[src/rtl/arb_pkg.sv]
// Shared types and defaults for the round-robin bus arbiter.
package arb_pkg;

   typedef enum logic [2:0] {
      IDLE    = 3'd0,
      BUSY    = 3'd1,
      WAIT    = 3'd2,
      FREE    = 3'd3,
      TIMEOUT = 3'd4
   } arb_state_t;

   localparam int TOUT_CYCLES_DEF = 3;

endpackage

[src/rtl/rr_pick.sv]
// Round-robin winner selection: first set request after ptr, wrapping modulo N.
module rr_pick #(
   parameter int N = 4
) (
   input  logic [N-1:0]         req,
   input  logic [$clog2(N)-1:0] ptr,
   output logic                 valid,
   output logic [$clog2(N)-1:0] idx
);

   localparam int IW = $clog2(N);
   localparam logic [IW:0] NW = (IW+1)'(N);

   logic [2*N-1:0] w_dbl;
   logic [2*N-1:0] w_rot;
   logic [IW:0]    w_shift;
   logic [IW-1:0]  w_off;
   logic [IW:0]    w_sum;

   // Two copies of req side by side; shifting past ptr rotates the scan start to ptr+1.
   assign w_dbl   = {req, req};
   assign w_shift = {1'b0, ptr} + {{IW{1'b0}}, 1'b1};
   assign w_rot   = w_dbl >> w_shift;

   // Lowest set bit of the rotated window is the closest requester after ptr.
   always_comb begin
      valid = 1'b0;
      w_off = '0;
      for (int i = N - 1; i >= 0; i--) begin
         if (w_rot[i]) begin
            valid = 1'b1;
            w_off = IW'(i);
         end
      end
   end

   // Map the window offset back to an absolute master index.
   always_comb begin
      w_sum = w_shift + {1'b0, w_off};
      idx   = (w_sum >= NW) ? IW'(w_sum - NW) : IW'(w_sum);
   end

endmodule

[src/rtl/rr_bus_arbiter.sv]
// Round-robin bus arbiter with per-grant hold, busy timeout trap and timeout counter.
//
// state   | meaning
// --------+-----------------------------------------------------------
// IDLE    | no owner, arbitrate every cycle
// BUSY    | grantee owns bus, watching for done / timeout
// WAIT    | grantee finished but holds bus while dly is high
// FREE    | one dead cycle after release, arbitrate for next owner
// TIMEOUT | grantee stalled too long, bus parked until tout_clr
module rr_bus_arbiter
   import arb_pkg::*;
#(
   parameter int N           = 4,
   parameter int TOUT_CYCLES = TOUT_CYCLES_DEF,
   parameter int CNT_W       = 8
) (
   input  logic                 clk,
   input  logic                 rst_n,
   input  logic [N-1:0]         req,
   input  logic                 done,
   input  logic                 dly,
   input  logic                 tout_clr,
   output logic [N-1:0]         gnt,
   output logic [$clog2(N)-1:0] gnt_id,
   output logic                 bus_busy,
   output logic                 tout,
   output logic [$clog2(N)-1:0] tout_id,
   output logic [CNT_W-1:0]     tout_cnt
);

   localparam int IW = $clog2(N);
   localparam int BW = $clog2(TOUT_CYCLES);
   localparam logic [BW-1:0] BUSY_LAST = BW'(TOUT_CYCLES - 1);

   arb_state_t         r_state, w_state_nxt;
   logic [N-1:0]       r_gnt, w_gnt_nxt;
   logic [IW-1:0]      r_gnt_id, w_gnt_id_nxt;
   logic [IW-1:0]      r_ptr, w_ptr_nxt;
   logic [BW-1:0]      r_busy_cnt, w_busy_cnt_nxt;
   logic [IW-1:0]      r_tout_id, w_tout_id_nxt;
   logic [CNT_W-1:0]   r_tout_cnt, w_tout_cnt_nxt;

   logic               w_pick_valid;
   logic [IW-1:0]      w_pick_idx;

   rr_pick #(.N(N)) u_pick (
      .req   (req),
      .ptr   (r_ptr),
      .valid (w_pick_valid),
      .idx   (w_pick_idx)
   );

   // State and datapath registers; ptr resets to N-1 so master 0 wins first.
   always_ff @(posedge clk or negedge rst_n) begin
      if (!rst_n) begin
         r_state    <= IDLE;
         r_gnt      <= '0;
         r_gnt_id   <= '0;
         r_ptr      <= IW'(N - 1);
         r_busy_cnt <= '0;
         r_tout_id  <= '0;
         r_tout_cnt <= '0;
      end else begin
         r_state    <= w_state_nxt;
         r_gnt      <= w_gnt_nxt;
         r_gnt_id   <= w_gnt_id_nxt;
         r_ptr      <= w_ptr_nxt;
         r_busy_cnt <= w_busy_cnt_nxt;
         r_tout_id  <= w_tout_id_nxt;
         r_tout_cnt <= w_tout_cnt_nxt;
      end
   end

   // Next-state and next-register logic for the grant lifecycle.
   always_comb begin
      w_state_nxt    = r_state;
      w_gnt_nxt      = r_gnt;
      w_gnt_id_nxt   = r_gnt_id;
      w_ptr_nxt      = r_ptr;
      w_busy_cnt_nxt = r_busy_cnt;
      w_tout_id_nxt  = r_tout_id;
      w_tout_cnt_nxt = r_tout_cnt;

      case (r_state)
         IDLE, FREE: begin
            w_gnt_nxt = '0;
            if (w_pick_valid) begin
               w_state_nxt    = BUSY;
               w_gnt_nxt      = {{(N-1){1'b0}}, 1'b1} << w_pick_idx;
               w_gnt_id_nxt   = w_pick_idx;
               w_ptr_nxt      = w_pick_idx;
               w_busy_cnt_nxt = '0;
            end else begin
               w_state_nxt = IDLE;
            end
         end
         BUSY: begin
            if (done) begin
               if (dly) begin
                  w_state_nxt = WAIT;
               end else begin
                  w_state_nxt = FREE;
                  w_gnt_nxt   = '0;
               end
            end else if (r_busy_cnt == BUSY_LAST) begin
               w_state_nxt   = TIMEOUT;
               w_gnt_nxt     = '0;
               w_tout_id_nxt = r_gnt_id;
               if (r_tout_cnt != {CNT_W{1'b1}}) begin
                  w_tout_cnt_nxt = r_tout_cnt + CNT_W'(1);
               end
            end else begin
               w_busy_cnt_nxt = r_busy_cnt + BW'(1);
            end
         end
         WAIT: begin
            if (!dly) begin
               w_state_nxt = FREE;
               w_gnt_nxt   = '0;
            end
         end
         TIMEOUT: begin
            w_gnt_nxt = '0;
            if (tout_clr) begin
               w_state_nxt = FREE;
            end
         end
         default: begin
            w_state_nxt = IDLE;
            w_gnt_nxt   = '0;
         end
      endcase
   end

   // Outputs are decoded from registered state only.
   assign gnt      = r_gnt;
   assign gnt_id   = r_gnt_id;
   assign bus_busy = (r_state == BUSY) || (r_state == WAIT);
   assign tout     = (r_state == TIMEOUT);
   assign tout_id  = r_tout_id;
   assign tout_cnt = r_tout_cnt;

endmodule

[config.mk]
export PLATFORM = ihp-sg13g2
export DESIGN_NAME = rr_bus_arbiter
export DESIGN_NICKNAME = d
export VERILOG_FILES = /design/src/rtl/arb_pkg.sv /design/src/rtl/rr_pick.sv /design/src/rtl/rr_bus_arbiter.sv
export SDC_FILE = /design/constraint.sdc
export NUM_CORES = 1
export LEC_CHECK = 0
export BUFFER_PORTS_ARGS = -buffer_cell sg13g2_buf_4
export CORE_MARGIN = 20
export CORE_UTILIZATION = 50
export CTS_BUF_LIST = sg13g2_buf_4
export CTS_CLUSTER_DIAMETER = 120
export DETAILED_ROUTE_END_ITERATION = 10
export PLACE_DENSITY = 0.78
export SLEW_MARGIN = 20
export SYNTH_ARGS = -nofsm -noshare
export SYNTH_HDL_FRONTEND = slang
export SYNTH_SLANG_ARGS = --single-unit
export TNS_END_PERCENT = 5
[constraint.sdc]
create_clock -name clk -period 1.2 [get_ports clk]
set_input_delay 0.18 -clock clk [delete_from_list [all_inputs] [get_ports clk]]
set_output_delay 0.18 -clock clk [all_outputs]
set_load 0.01 [all_outputs]
== Yosys cells after proc, flatten, opt, wreduce, memory -nomap -nowiden ==
Cells that the tools add are included.

* Order comparisons: 1
* $add $sub $neg: 5
* Bitwise operators: 1
* Reduce and logical (&&, ||, !) cells: 9
* Equal/unequal tests: 12
* Shifts and indexed selects: 2
* Mux-type cells: 25

{| class="wikitable"
|+ Operator list
! kind !! count
|-
| 2-bit 2-to-1 mux || 8
|-
| 4-bit 2-to-1 mux || 4
|-
| 3-bit 2-to-1 mux || 4
|-
| 3-bit case mux with 4 select lines || 1
|-
| 4-bit case mux with 3 select lines || 1
|-
| 8-bit by 1-bit adder with 8-bit output (second input constant) || 1
|-
| 2-bit inequality test (second input constant) || 4
|-
| 8-bit inequality test (second input constant) || 1
|-
| 4-bit AND reduction || 2
|-
| 8-bit by 3-bit >> shifter with 4-bit output || 1
|-
| 3-bit by 2-bit == test with 1-bit output (second input constant) || 2
|-
| 1-bit 2-to-1 mux || 6
|-
| 3-bit AND reduction || 2
|-
| 2-bit case mux with 2 select lines || 1
|-
| 1-bit by 2-bit left shift with 4-bit output (first input constant) || 1
|-
| 2-bit by 1-bit adder with 3-bit output (second input constant) || 1
|-
| 3-bit by 2-bit adder with 3-bit output || 1
|-
| 3-bit by 1-bit == test with 1-bit output (second input constant) || 1
|-
| 3-bit == test (second input constant) || 1
|-
| 3-bit greater-or-equal comparator (second input constant) || 1
|-
| 3-bit logical NOT || 1
|-
| 3-bit inequality test (second input constant) || 1
|-
| 2-bit by 1-bit adder with 2-bit output (second input constant) || 1
|-
| 2-bit == test (second input constant) || 1
|-
| 7 further kinds || 7
|}

* Logic and storage cells: 62
* Output and inout port bits: 18
* Register bits: 23

== Logic depth before layout (Yosys ltp) ==
* Depth after elaboration: 12
* Depth in mapped cells: 6

== Cells and area by module ==
A second synthesis with hierarchy kept.

* Cells, all modules: 141
* Area total of the unflattened synthesis: 2,286.0 µm²

{| class="wikitable"
|+ By module, submodules not included
! module !! times used !! cells an instance !! area each (µm²) !! sequential area each (µm²)
|-
| rr_bus_arbiter || 1 || 123 || 2,111.9 || 1,126.7
|-
| rr_pick || 1 || 18 || 174.1 || 0.0
|}

== Worst setup path after synthesis ==
OpenSTA, ideal clock, no wires.

* Kind: flip-flop to flip-flop
* Start: register r_state[0]
* End: register r_tout_cnt[3] (netlist: tout_cnt[3])
* Clock period less this slack: 1.199 ns
* Path slack: 0.001 ns
* Arrival time: 1.076 ns
* Required time: 1.077 ns
* Stages on the path, launching flop included: 6
* Cells stage by stage: dfrbpq_1 -> nor2b_2 -> nand4_1 -> a21oi_2 -> nand4_1 -> xnor2_1

* Word-level cells in the longest chain between the ends: 2

{| class="wikitable"
|+ RTL lines
! item !! line !! RTL
|-
| start, declared || rr_bus_arbiter.sv:35 || <nowiki>arb_state_t r_state, w_state_nxt;</nowiki>
|-
| start signal, assigned || rr_bus_arbiter.sv:64 || <nowiki>r_state <= w_state_nxt;</nowiki>
|-
| 3-bit by 1-bit == test with 1-bit output || rr_bus_arbiter.sv:84 || <nowiki>case (r_state)</nowiki>
|-
| 4-bit AND reduction (no source line) || n/a ||
|-
| end signal, assigned || rr_bus_arbiter.sv:70 || <nowiki>r_tout_cnt <= w_tout_cnt_nxt;</nowiki>
|-
| end, declared || rr_bus_arbiter.sv:41 || <nowiki>logic [CNT_W-1:0] r_tout_cnt, w_tout_cnt_nxt;</nowiki>
|}

No other way between the ends.
A chain may end at the register's enable or synchronous reset.

== Final worst setup path ==
Same ends and word-level chain as after synthesis.

==> flow_metrics.env <==
export IMPL_cp_max_fo=6
export IMPL_top_level_ports=27
export IMPL_finalPower_uw=2675
export IMPL_antenna_found_initial=0
export IMPL_dieHeight_um=105.5
export IMPL_fill_cells=203
export IMPL_yosysWarnings=1
export IMPL_drv_fanout=0
export IMPL_placed_cell_area_mm2=0.002573
export IMPL_use_metal4_pct=0
export IMPL_max_cap_violations=0
export IMPL_fmax_mhz=913.8
export IMPL_busiest_layer="Metal2"
export IMPL_antenna_cells=0
export IMPL_cp_startpoint="r_state[0]"
export IMPL_cts_resized_gates=0
export IMPL_layout_min_cycle_time_ps=1094
export IMPL_multi_input_area_um2=959.8
export IMPL_drc_errors=0
export IMPL_setup_viol=0
export IMPL_cp_required_ps=1280
export IMPL_metal3_usage_pct=8.001
export IMPL_leakagePower_uw=0.09748
export IMPL_crit_path_end_kind="register"
export IMPL_r2r_start="r_state[0]"
export IMPL_worst_slew_margin_rel_pct=88.69
export IMPL_die_area_mm2=0.01113
export IMPL_grt_pass1_vias=1017
export IMPL_route_vias_total=997
export IMPL_dp_slack_ps=133.7
export IMPL_grt_max_degree=9
export IMPL_nNetsFinal=175
export IMPL_start_kind="register"
export IMPL_holdCritPathClass="in2async"
export IMPL_synth_avg_cell_area_um2=17.16
export IMPL_syn_to_final_growth_pct=23.69
export IMPL_rr_worst_depth=5
export IMPL_overflow=0
export IMPL_tap_cells=0
export IMPL_grt_pass1_wl_mm=6.199
export IMPL_cts_hold_buffers=0
export IMPL_syn_area_mm2=0.002145
export IMPL_hold_viol=0
export IMPL_io_buffers=26
export IMPL_drt_iter0_markers=53
export IMPL_wl_per_cell_um=22.66
export IMPL_tns_ps=0
export IMPL_core_mm2=0.003948
export IMPL_setup_slack_ps=105.6
export IMPL_cts_made_buffers=5
export IMPL_status="finished, final reports clean"
export IMPL_clk_pin_slew_ps=40
export IMPL_cts_setup_buffers=0
export IMPL_power_density_mw_per_mm2=1008
export IMPL_dieWidth_um=105.5
export IMPL_path_class="reg2reg"
export IMPL_gp_congestion=0.5123
export IMPL_clock_skew_ps=3.275
export IMPL_synth_seq_cells=23
export IMPL_totalWireLength_mm=3.739
export IMPL_drive_gt1_share_pct=23.64
export IMPL_cts_sinks=23
export IMPL_syn_num_nets=134
export IMPL_rows=16
export IMPL_critPathArrivalTime_ps=1170
export IMPL_cts_tree="done"
export IMPL_cts_root_buf="buf_4"
export IMPL_htreeDepth=2
export IMPL_clock_latency_ps=190
export IMPL_slew_viol_final=0
export IMPL_initial_core_util_pct=54.32
export IMPL_regArea_mm2=0.001127
export IMPL_ir_worst_vdd_mv=12.25
export IMPL_clockBufferDepth=2
export IMPL_synthCells=125
export IMPL_dr_pass1_iters=4
export IMPL_drt_vias_per_instance=6.042
export IMPL_ant_nets=0
export IMPL_finalCritPeriodShare_pct=91.20
export IMPL_use_metal2_pct=13.25
export IMPL_worst_pin_slew_ps=283.7
export IMPL_rsz0062_at_grt="false"
export IMPL_dp_hpwl_mm=3.029
export IMPL_synth_distinct_cells=27
export IMPL_finish_instance_area_mm2=0.002653
export IMPL_seq_area_frac_synth_pct=52.54
export IMPL_grtUsageTotal_pct=5.142
==> kinds of logic after synthesis <==
family          Yosys count  share of synthesized area [%]
mux                       3                          2.707
compound gates           32                          15.14
buf+inv                   9                          2.707
xor+xnor                  7                          4.738
simple gates             51                          22.17
flops                    23                          52.54
==> final cells by class <==
type	count	area share [%]
timing repair buffer	35	16.76
clock buffer	5	2.736
clock inverter	1	0.2052
inverter	8	1.642
sequential	23	42.48
multi-input combinational	93	36.18
==> layer usage <==
layer | part of all wire [%] | vias up | routed length [um]
Metal1 | - | 545 | -
Metal2 | 53 | 436 | 1966
Metal3 | 46 | 16 | 1723
Metal4 | 1.3 | 0 | 49
Metal5 | 0 | - | 0
==> power breakdown <==
group	switching, uW	internal, uW	total, uW
Clock	159	156	315
Combinational	415	439	854
Sequential	134	1370	1510
==> per-stage QoR <==
stage / std cells / util, % / hold slack [ps]
finish: 165 / 67.19 / 196.5
CTS: 165 / 67.14 / 195.3
global placement: 159 / 65.17 / 274.4
detailed placement: 159 / 65.17 / 280.3
global route: 165 / 67.19 / 187.4
floorplan: 125 / - / 277.0
==> Yosys cell counts <==
| master | number | area (um^2) |
|---|---|---|
| a22oi_1 | 3 | 32.55 |
| nor2_2 | 1 | 10.89 |
| nand3b_1 | 2 | 25.40 |
| mux2_1 | 1 | 18.14 |
| nor4_1 | 1 | 10.89 |
| nand3_1 | 6 | 54.43 |
| nor4_2 | 1 | 21.77 |
| nor2b_2 | 1 | 12.70 |
| and4_1 | 3 | 43.55 |
| nand2_1 | 13 | 94.35 |
| o21ai_1 | 15 | 136.1 |
| a221oi_1 | 3 | 43.55 |
| or2_2 | 1 | 10.89 |
| xor2_1 | 2 | 29.03 |
| mux2_2 | 2 | 39.92 |
| a21oi_2 | 1 | 14.52 |
| nand2b_1 | 5 | 45.36 |
| buf_4 | 1 | 14.52 |
| nand4_1 | 2 | 21.77 |
| a21o_1 | 2 | 25.40 |
| a21oi_1 | 8 | 72.58 |
| nor2_1 | 9 | 65.32 |
| nor2b_1 | 5 | 45.36 |
| inv_1 | 8 | 43.55 |
| dfrbpq_1 | 23 | 1127 |
| xnor2_1 | 5 | 72.58 |
| or3_1 | 1 | 12.70 |
==> registers in the layout (all words and copies together), names as in the netlist <==
register    count
r_ptr           2
gnt             4
tout_id         2
gnt_id          2
r_state         3
r_busy_cnt      2
tout_cnt        8
==> cells in the final DEF, fill, tap and decap left out, drive strengths merged <==
| master | n |
|---|---|
| inv | 9 |
| nand3 | 6 |
| nand3b | 2 |
| or3 | 1 |
| a21o | 2 |
| nor4 | 2 |
| nand2b | 5 |
| dfrbpq | 23 |
| buf | 40 |
| nor2 | 10 |
| o21ai | 15 |
| nand4 | 2 |
| mux2 | 3 |
| or2 | 1 |
| a21oi | 9 |
| nand2 | 13 |
| xor2 | 2 |
| a221oi | 3 |
| nor2b | 6 |
| a22oi | 3 |
| xnor2 | 5 |
| and4 | 3 |
==> worst max-delay path, cell delays in order (launching register included) <==
cell and delay (ps):
dfrbpq_1 180, nor2b_2 170, nand4_1 180, a21oi_2 170, nand4_1 160, xnor2_1 120
==> path summary, 6_finish.rpt <==
check / to / slack [ps]
setup / recovery: tout_cnt[3] / 110
hold reg to reg: gnt[2] / 290
max in group asynchronous: r_ptr[1] / 720
hold / removal: tout_cnt[3] / 200
setup reg to reg: tout_cnt[3] / 110
min in group clk: r_state[1] / 220
(Power assumes the default switching activity.)
